## src/rtl/vis_pkg.sv

```systemverilog
// Shared types and helpers for the visibility capture block.
// Optional header beat is enabled with VISCAPTURE_HEADER_EN.
package vis_pkg;

  typedef logic [1:0] wstate_t;
  typedef logic [1:0] rstate_t;

  localparam wstate_t W_IDLE = 2'd0;
  localparam wstate_t W_FILL = 2'd1;
  localparam wstate_t W_DROP = 2'd2;

  localparam rstate_t R_IDLE   = 2'd0;
  localparam rstate_t R_LOAD   = 2'd1;
  localparam rstate_t R_STREAM = 2'd2;

  localparam int HDR_SEQ_W   = 16;
  localparam int HDR_SEQ_LSB = 0;

  function automatic int dbits(input int accum);
    return 2 * accum;
  endfunction

  function automatic int cbits(input int count);
    return (count > 1) ? $clog2(count) : 1;
  endfunction

endpackage

```

## src/rtl/viscapture_if.sv

```systemverilog
// Output stream bundle from the capture buffer toward the host bridge.
// Master drives valid/last/data, slave drives ready.
interface viscapture_if #(
  parameter int W = 12
) ();
  logic         m_tvalid;
  logic         m_tready;
  logic         m_tlast;
  logic [W-1:0] m_tdata;

  modport master (
    output m_tvalid,
    output m_tlast,
    output m_tdata,
    input  m_tready
  );

  modport slave (
    input  m_tvalid,
    input  m_tlast,
    input  m_tdata,
    output m_tready
  );
endinterface

```

## src/rtl/visram_dp.sv

```systemverilog
// Simple dual-port frame RAM: sync write, registered read.
// Bank is the address MSB; depth covers both ping-pong halves.
module visram_dp #(
  parameter int W     = 12,
  parameter int AW    = 5,
  parameter int DEPTH = 32
) (
  input  logic          clk_i,
  input  logic          we_i,
  input  logic [AW-1:0] waddr_i,
  input  logic [W-1:0]  wdata_i,
  input  logic          re_i,
  input  logic [AW-1:0] raddr_i,
  output logic [W-1:0]  rdata_o
);

  logic [W-1:0] mem_q [DEPTH];

  always_ff @(posedge clk_i) begin
    if (we_i) begin
      mem_q[waddr_i] <= wdata_i;
    end
    if (re_i) begin
      rdata_o <= mem_q[raddr_i];
    end
  end

endmodule

```

## src/rtl/viscapture.sv

```systemverilog
// Ping-pong frame capture and stream-out for the visibility chain.
// Define VISCAPTURE_HEADER_EN to prefix each frame with a sequence beat.
module viscapture
  import vis_pkg::*;
#(
  parameter int ACCUM = 6,
  parameter int COUNT = 16
) (
  input  logic             clock,
  input  logic             reset,
  input  logic             vis_frame_i,
  input  logic             vis_valid_i,
  input  logic             vis_first_i,
  input  logic             vis_last_i,
  input  logic [ACCUM-1:0] vis_real_i,
  input  logic [ACCUM-1:0] vis_imag_i,
  viscapture_if.master     m,
  output logic             overflow_o,
  output logic             framing_o,
  output logic [7:0]       dropped_o
);

  localparam int CBITS = cbits(COUNT);
  localparam int DBITS = dbits(ACCUM);
  localparam int FW    = CBITS + 1;
  localparam logic [CBITS-1:0] LASTIDX = CBITS'(COUNT - 1);
  localparam bit ONE = (COUNT == 1);

`ifdef VISCAPTURE_HEADER_EN
  localparam int HDR = 1;
`else
  localparam int HDR = 0;
`endif
  localparam int NB = COUNT + HDR;

  // write side
  wstate_t          ws_q, ws_d;
  logic [CBITS-1:0] widx_q, widx_d;
  logic             wbank_q, wbank_d;
  logic [1:0]       full_q, full_d;
  logic             ovf_q, ovf_d;
  logic             frm_q, frm_d;
  logic [7:0]       drop_q, drop_d;
  logic             we, complete, drop_ev, ferr;
  logic [CBITS-1:0] wa_idx;
  logic             wempty;

  // read side
  rstate_t          rs_q, rs_d;
  logic             rbank_q, rbank_d;
  logic [FW-1:0]    fidx_q, fidx_d;
  logic             rdv_q, rdv_d;
  logic             rdl_q, rdl_d;
  logic             rdh_q, rdh_d;
  logic             tv_q, tv_d;
  logic             tl_q, tl_d;
  logic [DBITS-1:0] td_q, td_d;
  logic             ren, out_load, out_fire, rd_free, more, active;
  logic [CBITS:0]   raddr;
  logic [DBITS-1:0] rdata;
  logic [DBITS-1:0] hword;

  assign out_fire = tv_q & m.m_tready;
  assign rd_free  = out_fire & tl_q;

  // a bank released by the reader this cycle is already free for a new frame
  assign wempty = !full_q[wbank_q] ||
                  (rd_free && (rbank_q == wbank_q));

  always_comb begin
    ws_d     = ws_q;
    widx_d   = widx_q;
    wbank_d  = wbank_q;
    ovf_d    = ovf_q;
    frm_d    = frm_q;
    we       = 1'b0;
    wa_idx   = widx_q;
    complete = 1'b0;
    drop_ev  = 1'b0;
    ferr     = 1'b0;
    unique case (ws_q)
      W_IDLE: begin
        if (vis_valid_i && vis_first_i) begin
          if (!wempty) begin
            ovf_d   = 1'b1;
            drop_ev = 1'b1;
            if (!vis_last_i) ws_d = W_DROP;
          end else if (vis_last_i) begin
            if (ONE) begin
              we       = 1'b1;
              wa_idx   = '0;
              complete = 1'b1;
            end else begin
              ferr = 1'b1;
            end
          end else if (ONE) begin
            ferr = 1'b1;
          end else begin
            we     = 1'b1;
            wa_idx = '0;
            widx_d = CBITS'(1);
            ws_d   = W_FILL;
          end
        end
      end
      W_FILL: begin
        if (!vis_frame_i) begin
          ferr = 1'b1;
        end else if (vis_valid_i) begin
          if (vis_first_i) begin
            ferr = 1'b1;
          end else if (widx_q == LASTIDX) begin
            if (vis_last_i) begin
              we       = 1'b1;
              complete = 1'b1;
              ws_d     = W_IDLE;
            end else begin
              ferr = 1'b1;
            end
          end else if (vis_last_i) begin
            ferr = 1'b1;
          end else begin
            we     = 1'b1;
            widx_d = widx_q + CBITS'(1);
          end
        end
      end
      W_DROP: begin
        if ((vis_valid_i && vis_last_i) || !vis_frame_i) begin
          ws_d = W_IDLE;
        end
      end
      default: ws_d = W_IDLE;
    endcase
    if (ferr) begin
      frm_d   = 1'b1;
      drop_ev = 1'b1;
      we      = 1'b0;
      ws_d    = W_IDLE;
    end
    if (complete) wbank_d = ~wbank_q;
  end

  always_comb begin
    full_d = full_q;
    if (complete) full_d[wbank_q] = 1'b1;
    if (rd_free)  full_d[rbank_q] = 1'b0;
  end

  assign drop_d = (drop_ev && drop_q != 8'hFF) ?
                  drop_q + 8'd1 : drop_q;

  always_comb begin
    rs_d    = rs_q;
    rbank_d = rbank_q;
    fidx_d  = fidx_q;
    rdv_d   = rdv_q;
    rdl_d   = rdl_q;
    rdh_d   = rdh_q;
    tv_d    = tv_q;
    tl_d    = tl_q;
    td_d    = td_q;
    more     = fidx_q < FW'(NB);
    active   = (rs_q == R_IDLE) ? full_q[rbank_q] : 1'b1;
    out_load = rdv_q && (!tv_q || m.m_tready);
    // RAM output register acts as the skid slot behind the output register
    ren      = active && more && (!rdv_q || out_load);
    unique case (rs_q)
      R_IDLE:   if (full_q[rbank_q]) rs_d = R_LOAD;
      R_LOAD:   rs_d = R_STREAM;
      R_STREAM: begin
        if (rd_free) begin
          rs_d    = R_IDLE;
          rbank_d = ~rbank_q;
        end
      end
      default:  rs_d = R_IDLE;
    endcase
    if (ren) begin
      fidx_d = fidx_q + FW'(1);
      rdv_d  = 1'b1;
      rdl_d  = (fidx_q == FW'(NB - 1));
      rdh_d  = (HDR != 0) && (fidx_q == '0);
    end else if (out_load) begin
      rdv_d = 1'b0;
    end
    if (rd_free) fidx_d = '0;
    if (out_load) begin
      tv_d = 1'b1;
      tl_d = rdl_q;
      td_d = rdh_q ? hword : rdata;
    end else if (out_fire) begin
      tv_d = 1'b0;
    end
  end

  assign raddr = {rbank_q, CBITS'(fidx_q - FW'(HDR))};

`ifdef VISCAPTURE_HEADER_EN
  logic [HDR_SEQ_W-1:0] seq_q;

  assign hword = DBITS'(32'(seq_q) << HDR_SEQ_LSB);

  always_ff @(posedge clock) begin
    if (reset) begin
      seq_q <= '0;
    end else if (rd_free) begin
      seq_q <= seq_q + 16'd1;
    end
  end
`else
  assign hword = '0;
`endif

  visram_dp #(
    .W     (DBITS),
    .AW    (CBITS + 1),
    .DEPTH (2 * COUNT)
  ) u_ram (
    .clk_i   (clock),
    .we_i    (we),
    .waddr_i ({wbank_q, wa_idx}),
    .wdata_i ({vis_imag_i, vis_real_i}),
    .re_i    (ren),
    .raddr_i (raddr),
    .rdata_o (rdata)
  );

  always_ff @(posedge clock) begin
    if (reset) begin
      ws_q    <= W_IDLE;
      widx_q  <= '0;
      wbank_q <= 1'b0;
      full_q  <= '0;
      ovf_q   <= 1'b0;
      frm_q   <= 1'b0;
      drop_q  <= '0;
      rs_q    <= R_IDLE;
      rbank_q <= 1'b0;
      fidx_q  <= '0;
      rdv_q   <= 1'b0;
      rdl_q   <= 1'b0;
      rdh_q   <= 1'b0;
      tv_q    <= 1'b0;
      tl_q    <= 1'b0;
      td_q    <= '0;
    end else begin
      ws_q    <= ws_d;
      widx_q  <= widx_d;
      wbank_q <= wbank_d;
      full_q  <= full_d;
      ovf_q   <= ovf_d;
      frm_q   <= frm_d;
      drop_q  <= drop_d;
      rs_q    <= rs_d;
      rbank_q <= rbank_d;
      fidx_q  <= fidx_d;
      rdv_q   <= rdv_d;
      rdl_q   <= rdl_d;
      rdh_q   <= rdh_d;
      tv_q    <= tv_d;
      tl_q    <= tl_d;
      td_q    <= td_d;
    end
  end

  assign m.m_tvalid = tv_q;
  assign m.m_tlast  = tl_q;
  assign m.m_tdata  = td_q;
  assign overflow_o = ovf_q;
  assign framing_o  = frm_q;
  assign dropped_o  = drop_q;

endmodule

```

## src/flat_wrapper.sv

```systemverilog
// flat-port wrapper written by rule: the top's interface ports become plain ports
module viscapture_flat import vis_pkg::*;
#(
  parameter int ACCUM = 6,
  parameter int COUNT = 16
)
  (clock, reset, vis_frame_i, vis_valid_i, vis_first_i, vis_last_i, vis_real_i, vis_imag_i, overflow_o, framing_o, dropped_o, m_m_tvalid, m_m_tlast, m_m_tdata, m_m_tready);
  viscapture_if #(.W((2 * ACCUM))) m_i ();
  input  logic clock;
  input  logic reset;
  input  logic vis_frame_i;
  input  logic vis_valid_i;
  input  logic vis_first_i;
  input  logic vis_last_i;
  input  logic [ACCUM-1:0] vis_real_i;
  input  logic [ACCUM-1:0] vis_imag_i;
  output logic overflow_o;
  output logic framing_o;
  output logic [7:0] dropped_o;
  output wire logic [$bits(m_i.m_tvalid)-1:0] m_m_tvalid;
  output wire logic [$bits(m_i.m_tlast)-1:0] m_m_tlast;
  output wire logic [$bits(m_i.m_tdata)-1:0] m_m_tdata;
  input wire logic [$bits(m_i.m_tready)-1:0] m_m_tready;
  assign m_m_tvalid = m_i.m_tvalid;
  assign m_m_tlast = m_i.m_tlast;
  assign m_m_tdata = m_i.m_tdata;
  assign m_i.m_tready = m_m_tready;
  viscapture #(.ACCUM(ACCUM), .COUNT(COUNT)) u_core (.clock(clock), .reset(reset), .vis_frame_i(vis_frame_i), .vis_valid_i(vis_valid_i), .vis_first_i(vis_first_i), .vis_last_i(vis_last_i), .vis_real_i(vis_real_i), .vis_imag_i(vis_imag_i), .m(m_i), .overflow_o(overflow_o), .framing_o(framing_o), .dropped_o(dropped_o));
endmodule
```

## config.mk

```make
export PLATFORM = ihp-sg13g2
export DESIGN_NAME = viscapture_flat
export DESIGN_NICKNAME = d
export VERILOG_FILES = /design/src/rtl/vis_pkg.sv /design/src/rtl/viscapture_if.sv /design/src/rtl/visram_dp.sv /design/src/rtl/viscapture.sv /design/src/flat_wrapper.sv
export SDC_FILE = /design/constraint.sdc
export NUM_CORES = 1
export LEC_CHECK = 0
export ABC_AREA = 1
export BUFFER_PORTS_ARGS = -buffer_cell sg13g2_buf_2
export CORE_AREA = 18 18 363 366
export DETAILED_ROUTE_END_ITERATION = 8
export DIE_AREA = 0 0 381 384
export GPL_TIMING_DRIVEN = 1
export SLEW_MARGIN = 20
export SYNTH_ARGS = -nofsm -noshare
export SYNTH_HDL_FRONTEND = slang
export SYNTH_SLANG_ARGS = --single-unit
```

## constraint.sdc

```tcl
create_clock -name clock -period 2.6 [get_ports clock]
set_input_delay 0.13 -clock clock [delete_from_list [all_inputs] [get_ports clock]]
set_output_delay 0.13 -clock clock [all_outputs]
set_load 0.05 [all_outputs]
```

==> results of run 1 <==
worst min-delay path, stage by stage:
cell and delay, ns:
buf_2 0.08, nand2_2 0.04, nand2_1 0.05
per-stage QoR:
stage	total power, uW	cells	setup slack, ns
floorplan	9670	2938	1.04
global placement	9780	3021	0.502
detailed placement	9790	3021	0.466
CTS	15400	3087	0.422
global route	15700	3087	0.239
finish	15300	3087	0.427
routing by layer:
layer,part of all wire,global-route usage,wire (um)
Metal4,0.022,0,1710
Metal3,0.49,0.128,39200
Metal2,0.48,0.153,38500
Metal5,0,0,0
cell type report:
type | count | area share
Tie cell | 439 | 0.0694
Timing Repair Buffer | 314 | 0.0528
Clock inverter | 1 | 0.000119
Inverter | 99 | 0.0129
Sequential cell | 439 | 0.469
Multi-Input combinational cell | 1730 | 0.332
Clock buffer | 65 | 0.0643
kinds of logic (layout without fill, tap and decap cells):
logic type	Yosys count	in the layout
AOI/OAI and AO/OA	445	445
xor gates and xnor gates	1	1
buffers and inverters	330	479
DFF	439	439
muxes	1	1
other	1	439
and+or+nand+nor	1283	1283
flip-flops by register name, summed over array words and instances, names as in the netlist:
name,cells
u_core.rdv_q,1
u_core.u_ram.rdata_o,12
u_core.framing_o,1
u_core.rs_q,2
u_core.ws_q,2
u_core.wbank_q,1
u_core.rbank_q,1
u_core.u_ram.mem_q,384
u_core.fidx_q,5
u_core.overflow_o,1
u_core.rdl_q,1
u_core.dropped_o,8
u_core.widx_q,4
u_core.m.m_tvalid,1
u_core.full_q,2
u_core.m.m_tlast,1
u_core.m.m_tdata,12
Yosys cell counts:
| master | n | area (um2) |
|---|---|---|
| buf_8 | 29 | 684 |
| xnor2_1 | 1 | 14.5 |
| mux2_1 | 1 | 18.1 |
| nor3_2 | 7 | 114 |
| nand4_1 | 25 | 272 |
| nor2b_2 | 4 | 50.8 |
| a221oi_1 | 2 | 29.0 |
| nor2b_1 | 4 | 36.3 |
| buf_4 | 53 | 769 |
| nand2b_1 | 174 | 1580 |
| dfrbpq_1 | 439 | 21500 |
| nand3_1 | 285 | 2590 |
| nor2_2 | 10 | 109 |
| inv_4 | 9 | 98.0 |
| buf_2 | 41 | 372 |
| buf_16 | 6 | 272 |
| nand3b_1 | 2 | 25.4 |
| o21ai_1 | 305 | 2770 |
| nor3_1 | 8 | 72.6 |
| nand2_1 | 552 | 4010 |
| tiehi | 1 | 7.26 |
| inv_1 | 88 | 479 |
| nor2_1 | 28 | 203 |
| nand2_2 | 180 | 1960 |
| buf_1 | 102 | 740 |
| inv_2 | 2 | 14.5 |
| a22oi_1 | 41 | 445 |
| a21oi_1 | 94 | 853 |
| and2_1 | 1 | 9.07 |
| a21oi_2 | 2 | 29.0 |
| nor4_1 | 3 | 32.7 |
| a21o_1 | 1 | 12.7 |
where the power goes:
group / internal (uW) / switching, uW
Clock: 3630 / 1990
Sequential: 9280 / 41.1
Combinational: 105 / 293
Total: 13000 / 2320
final timing paths:
check,from,endpoint,slack (ns),cells past startpoint
min,vis_imag_i[3],u_core.u_ram.mem_q[5][9],0.05,3
min reg2reg,u_core.u_ram.mem_q[20][9],u_core.u_ram.mem_q[20][9],0.28,2
max,u_core.m.m_tvalid,u_core.u_ram.mem_q[1][3],0.43,14
max reg2reg,u_core.m.m_tvalid,u_core.u_ram.mem_q[1][3],0.43,14
==> impl_metrics.yaml, run 1 <==
run:
  drv_cap: 0
global_route:
  track_usage: 0.0699
  antenna_found_initial: 0
  grt_pass1_wl_um: 121000
  grt_pass1_vias: 17600
  grt_remaining_overflow: 0
  grt_max_degree: 9
status:
  status: "finished clean"
hold_path:
  hp-class: "input port to flop"
clock_network:
  numCtsBuffers: 64
  cts_tree: "built"
  cts_sinks: 439
  cts.repair.resized: 0
  post-cts-setup-buffers: 0
  clk_pin_slew_ns: 0.02
  cts_max_level: 3
  cts_hold_buf: 0
  clk_latency_ns: 0.29
  clock_path_buffers: 3
  clockRootBuffer: "buf_16"
detailed_routing:
  wl_per_cell_um: 25.7
  drc: 0
  viasPerCell: 5.56
  drtPass1Iterations: 5
  via_count: 17200
  drt_iter0_markers: 711
  final_antenna_net_count: 0
  routed_wl_um: 79500
cells_and_area:
  layout_commonest_cell: "nand2_1"
  design_area_um2: 45900
  drive_gt1_frac: 0.109
  area_growth_pct: 14.2
  multi_input_area_um2: 15200
  layout.nets: 3106
  fillers: 7489
  antenna_cells: 0
  mostFrequentLayoutCells: "552 x nand2_1, 439 x dfrbpq_1, 439 x tiehi"
  fin_util: 0.387
  seqCellArea_um2: 21500
die:
  fp-row-count: 91
  die_area_um2: 146000
  die_h_um: 384
  core-area_um2: 119000
  io_pins: 43
  n_tap_cell: 0
  initial_core_util: 0.339
  die_w_um: 381
sta:
  setup_violations: 0
  tns_ns: 0
  hold_viol: 0
  slew_headroom: 0.801
  skew_ns: 0.00622
  fmaxAchievable_ghz: 0.460
  drv_fanout: 0
  rsz0062_at_grt: "no"
  max_slew.worst_pin.slew_ns: 0.500
  finalCriticalPeriod_ns: 2.17
  hold-worst-slack_ns: 0.0469
  period_share: 0.836
  final_max_slew_viol_count: 0
placed_design:
  dpl-instance-area_um2: 42900
  dpl.hpwl_um: 60600
  gp_congestion: 0.462
  io_buffers: 42
power:
  vdd_drop_max_mv: 43.3
  p_leak_uw: 4.73
  power.density_nw_per_um2: 334
yosys:
  syn_avg_cell_area_um2: 16.1
  synth_cells: 2500
  synthXorXnorAreaFrac: 0.000361
  ys_types: 32
  yosys.area_share.simple: 0.275
  synthMuxAreaShare: 0.000452
  ys_seq_elements: 439
  synth_comb_area_leader: "simple AND/OR/NAND/NOR gates"
  synth_compound_area_frac: 0.103
  ys_warn_count: 1
  synth_area_um2: 40200
  yosysSeqAreaShare: 0.535
worst_setup_path:
  cp_slowest_cell: "nand3_1"
  crit_type: "flop to flop"
  path_common_cell: "nand2_2"
  crit_chain: "nand2_2 -> nor2_2 -> nand2_2 -> nand2_2 -> nand2_2 -> inv_1 -> nand3_1 -> inv_2 -> nor2_2 -> inv_4 -> buf_1 -> nand3_1 -> buf_1 -> o21ai_1"
  crit_buf_inv: 5
  start_kind: "flop"
  crit_family: "simple AND/OR/NAND/NOR gates"
  worstPathMaxFanout: 8
  required_ns: 2.75
  slowest_delay_ns: 0.34
  endpoint_kind: "flop"
  crit_arrival_ns: 2.32
(Power assumes the default switching activity.)
==> run 2: changes to the inputs <==
==> constraint.sdc (replaced) <==
create_clock -name clock -period 2.3 [get_ports clock]
set_input_delay 0.115 -clock clock [delete_from_list [all_inputs] [get_ports clock]]
set_output_delay 0.115 -clock clock [all_outputs]
set_load 0.05 [all_outputs]
==> run 2 against run 1 <==
Compared with the run above:
- final cell count grew 0.23%
- combinational power up 13%
- first-iteration DRC count increased by 13%
- critical path depth down 5
- via count increased by 0.94%
==> impl_metrics.yaml, run 2 (synthesized netlist as in run 1, its figures left out) <==
detailed_routing:
  drt_iter0_markers: 804
  wl_metal4_um: 2390
  drc: 0
  via_count: 17300
  dr_wl_metal3_um: 39500
  wl_per_cell_um: 26.1
  wl_metal2_um: 39000
  drtPass1Iterations: 4
  final_antenna_net_count: 0
  viasPerCell: 5.60
  routed_wl_um: 80900
sta:
  setup_violations: 0
  tns_ns: 0
  slew_headroom: 0.850
  skew_ns: 0.00764
  drv_fanout: 0
  fmaxAchievable_ghz: 0.478
  rsz0062_at_grt: "no"
  setup_ws_ns: 0.206
  period_share: 0.910
  hold_viol: 0
  max_slew.worst_pin.slew_ns: 0.376
  finalCriticalPeriod_ns: 2.09
  final_max_slew_viol_count: 0
global_route:
  grt_pass1_wl_um: 123000
  grt_pass1_vias: 17700
  grt_remaining_overflow: 0
  track_usage: 0.0709
  grt_max_degree: 9
  antenna_found_initial: 0
die:
  io_pins: 43
  die_h_um: 384
  fp-row-count: 91
  die_area_um2: 146000
  initial_core_util: 0.339
  core-area_um2: 119000
  die_w_um: 381
  n_tap_cell: 0
clock_network:
  clock_path_buffers: 3
  cts.repair.resized: 0
  clk_pin_slew_ns: 0.03
  cts_sinks: 439
  clk_latency_ns: 0.29
  cts_max_level: 3
  numCtsBuffers: 64
  clockRootBuffer: "buf_16"
  post-cts-setup-buffers: 0
  cts_hold_buf: 1
  cts_tree: "built"
worst_setup_path:
  crit_arrival_ns: 2.25
  worstPathMaxFanout: 8
  slowest_delay_ns: 0.31
  required_ns: 2.45
  ff2ff_path_depth: 9
  endpoint_kind: "flop"
  crit_type: "flop to flop"
  cp_slowest_cell: "nand2_1"
  path_common_cell: "nand2_2"
  start_kind: "flop"
  crit_chain: "nor2b_2 -> nand3_1 -> nand2_2 -> nand2_2 -> nor3_2 -> nand2b_1 -> nand2_1 -> buf_1 -> o21ai_1"
cells_and_area:
  largest_reg_flops: 384
  area_growth_pct: 14.5
  layout.nets: 3113
  layout_commonest_cell: "nand2_1"
  antenna_cells: 0
  drive_gt1_frac: 0.114
  mostFrequentLayoutCells: "552 x nand2_1, 439 x dfrbpq_1, 439 x tiehi"
  regMostFlops: "u_core.u_ram.mem_q"
run:
  drv_cap: 0
status:
  status: "finished clean"
placed_design:
  io_buffers: 42
  gp_congestion: 0.533
  dpl.hpwl_um: 61600
  pre_cts_ws_ns: 0.291
hold_path:
  hp-class: "input port to flop"
  holdPathStages: 4
power:
  p_leak_uw: 4.73
  vdd_drop_max_mv: 43.9
  power.density_nw_per_um2: 377
==> run 2: stage by stage <==
step	util	std cells	hold slack (ns)	power (uW)	instance area (um2)
after floorplan	-	2938	0.253	10900	43300
after global placement	0.363	3027	0.271	11100	43000
after detailed placement	0.363	3027	0.273	11100	43000
after CTS	0.388	3094	0.00745	17400	46000
after global routing	0.388	3094	0.0412	17800	46000
final	0.388	3094	0.0723	17300	46000
==> run 2: area by class of cell <==
type | count | area, um2
Timing Repair Buffer | 321 | 2540
Sequential cell | 439 | 21500
Clock inverter | 1 | 5.44
Inverter | 99 | 591
Fill cell | 7479 | 72600
Multi-Input combinational cell | 1730 | 15200
Clock buffer | 65 | 2950
Tie cell | 439 | 3190
==> run 2: report_power, final <==
part / switching [uW] / internal, uW
combinational: 332 / 120
sequential: 43.9 / 10500
clock: 2250 / 4110
total: 2630 / 14700
==> run 2: critical path, delay by kind of cell, from the launching register on <==
family,cells,cell delay (ns)
compound gates,1,0.11
simple gates,7,1.36
buf+inv,1,0.21
flops,1,0.26
==> run 2: worst paths after layout <==
kind,startpoint,to,slack (ns)
worst max register to register,u_core.widx_q[2],u_core.u_ram.mem_q[12][2],0.21
worst min-delay path,m_m_tready,u_core.m.m_tvalid,0.07
worst max-delay path,u_core.widx_q[2],u_core.u_ram.mem_q[12][2],0.21
worst min register to register,u_core.u_ram.mem_q[4][8],u_core.u_ram.mem_q[4][8],0.28
==> run 2: metal layers <==
| metal | share of wire | vias to the layer above | GRT usage |
|---|---|---|---|
| Metal2 | 0.48 | 7693 | 0.157 |
| Metal3 | 0.49 | 338 | 0.127 |
| Metal5 | 0.00040 | - | 0 |
| Metal1 | - | 9282 | - |
| Metal4 | 0.030 | 4 | 0.00172 |
==> run 3: changes to the inputs <==
--- a/config.mk
+++ b/config.mk
@@ -7,9 +7,9 @@
 export LEC_CHECK = 0
 export ABC_AREA = 1
 export BUFFER_PORTS_ARGS = -buffer_cell sg13g2_buf_2
-export CORE_AREA = 18 18 363 366
+export CORE_AREA = 17 17 362 365
 export DETAILED_ROUTE_END_ITERATION = 8
-export DIE_AREA = 0 0 381 384
+export DIE_AREA = 0 0 379 382
 export GPL_TIMING_DRIVEN = 1
 export SLEW_MARGIN = 20
 export SYNTH_ARGS = -nofsm -noshare
==> run 3 against run 2 <==
Compared with the run above:
- first-iteration DRC count down 14%
- flip-flop and latch count stayed put
- sequential share of layout area is essentially flat
- largest cell class unchanged
- highest routed layer is now Metal4
==> impl_metrics.yaml, run 3 (synthesized netlist as in run 1, its figures left out) <==
clock_network:
  post-cts-setup-buffers: 0
  clk_pin_slew_ns: 0.03
  clockRootBuffer: "buf_16"
  clock_path_buffers: 3
  cts_max_level: 3
  cts_tree: "built"
  cts_sinks: 439
  numCtsBuffers: 64
  clk_latency_ns: 0.29
  cts_hold_buf: 0
  cts.repair.resized: 0
worst_setup_path:
  endpoint_kind: "flop"
  start_kind: "flop"
  worstPathMaxFanout: 8
  crit_chain: "nand2_2 -> nor2b_2 -> nand3_1 -> nand2_2 -> nand2_2 -> nor3_2 -> nand2b_1 -> buf_1 -> nand2_1 -> buf_1 -> o21ai_1"
  crit_family: "simple AND/OR/NAND/NOR gates"
  crit_buf_inv: 2
  crit_arrival_ns: 2.23
  cp_slowest_cell: "nand2_1"
  path_common_cell: "nand2_2"
  required_ns: 2.46
  slowest_delay_ns: 0.26
  crit_type: "flop to flop"
sta:
  rsz0062_at_grt: "no"
  hold-worst-slack_ns: 0.0557
  max_slew.worst_pin.slew_ns: 0.374
  slew_headroom: 0.851
  setup_violations: 0
  skew_ns: 0.00863
  finalCriticalPeriod_ns: 2.07
  period_share: 0.900
  final_max_slew_viol_count: 0
  hold_viol: 0
  drv_fanout: 0
  fmaxAchievable_ghz: 0.483
  tns_ns: 0
placed_design:
  place_inst: 3026
  dpl.hpwl_um: 61300
  gp_congestion: 0.509
  io_buffers: 42
cells_and_area:
  fin_util: 0.388
  layout.nets: 3111
  fillers: 7445
  mostFrequentLayoutCells: "552 x nand2_1, 439 x dfrbpq_1, 439 x tiehi"
  antenna_cells: 0
  area_growth_pct: 14.5
  largest_reg_flops: 384
  layout_commonest_cell: "nand2_1"
  drive_gt1_frac: 0.113
  post_layout_nonfiller_instances: 3092
  regMostFlops: "u_core.u_ram.mem_q"
global_route:
  grt_remaining_overflow: 0
  track_usage: 0.0719
  grt_max_degree: 9
  antenna_found_initial: 0
  grt_pass1_wl_um: 123000
  grt_pass1_vias: 17900
hold_path:
  hp-class: "input port to flop"
detailed_routing:
  viasPerCell: 5.54
  drt_iter0_markers: 688
  drtPass1Iterations: 4
  final_antenna_net_count: 0
  wl_per_cell_um: 26.2
  via_count: 17100
  drc: 0
  routed_wl_um: 81200
die:
  core-area_um2: 119000
  die_area_um2: 145000
  die_w_um: 379
  io_pins: 43
  fp-row-count: 91
  n_tap_cell: 0
  die_h_um: 382
  initial_core_util: 0.339
run:
  drv_cap: 0
power:
  p_leak_uw: 4.73
  power.density_nw_per_um2: 377
  vdd_drop_max_mv: 14.5
status:
  status: "finished clean"
[run 3: cell types whose count changed in the layout (fill, tap and decap cells not counted), sizes merged]
cell,delta
buf,-1
dlygate4sd3,-1
[run 3: worst register-to-register path, delay by kind of cell, from the launching register on]
family	cells	stage delay [ns]
AO/OA/AOI/OAI	1	0.11
AND/OR/NAND/NOR	8	1.21
buffers and inverters	2	0.37
flip-flops	1	0.25
[run 3: final cells by class]
type	instances	area, um2	share of cell area
sequential	439	21500	0.468
multi-input combinational	1730	15200	0.331
timing repair buffer	319	2520	0.0548
clock inverter	1	5.44	0.000118
inverter	99	591	0.0129
tie	439	3190	0.0693
clock buffer	65	2950	0.0641
[run 3: power by group]
group,total (uW),internal [uW],switching [uW]
Sequential,10500,10500,44.8
Combinational,462,119,342
Clock,6350,4110,2240
[run 3: final timing paths]
| path | end | startpoint | slack (ns) | depth (start not counted) |
|---|---|---|---|---|
| worst max register to register | u_core.u_ram.mem_q[12][5] | u_core.widx_q[1] | 0.23 | 11 |
| worst max-delay path | u_core.u_ram.mem_q[12][5] | u_core.widx_q[1] | 0.23 | 11 |
| worst min-delay path | u_core.u_ram.mem_q[5][1] | vis_real_i[1] | 0.06 | 3 |
| worst min register to register | u_core.rs_q[0] | u_core.rs_q[1] | 0.27 | 1 |
[run 3: stage by stage]
| step | total power (uW) | area [um2] | worst slack, ns |
|---|---|---|---|
| after detailed placement | 11100 | 43000 | 0.310 |
| after floorplan | 10900 | 43300 | 0.743 |
| after global placement | 11100 | 43000 | 0.367 |
| after CTS | 17400 | 46000 | 0.263 |
| after global routing | 17700 | 46000 | 0.0780 |
| final | 17400 | 46000 | 0.229 |
[run 3: layer usage]
layer   GRT usage  vias up  wire (um)
Metal4    0.00334        0       2000
Metal1          -     9272          -
Metal3      0.132      217      40500
Metal5          0        -          0
Metal2      0.153     7646      38700
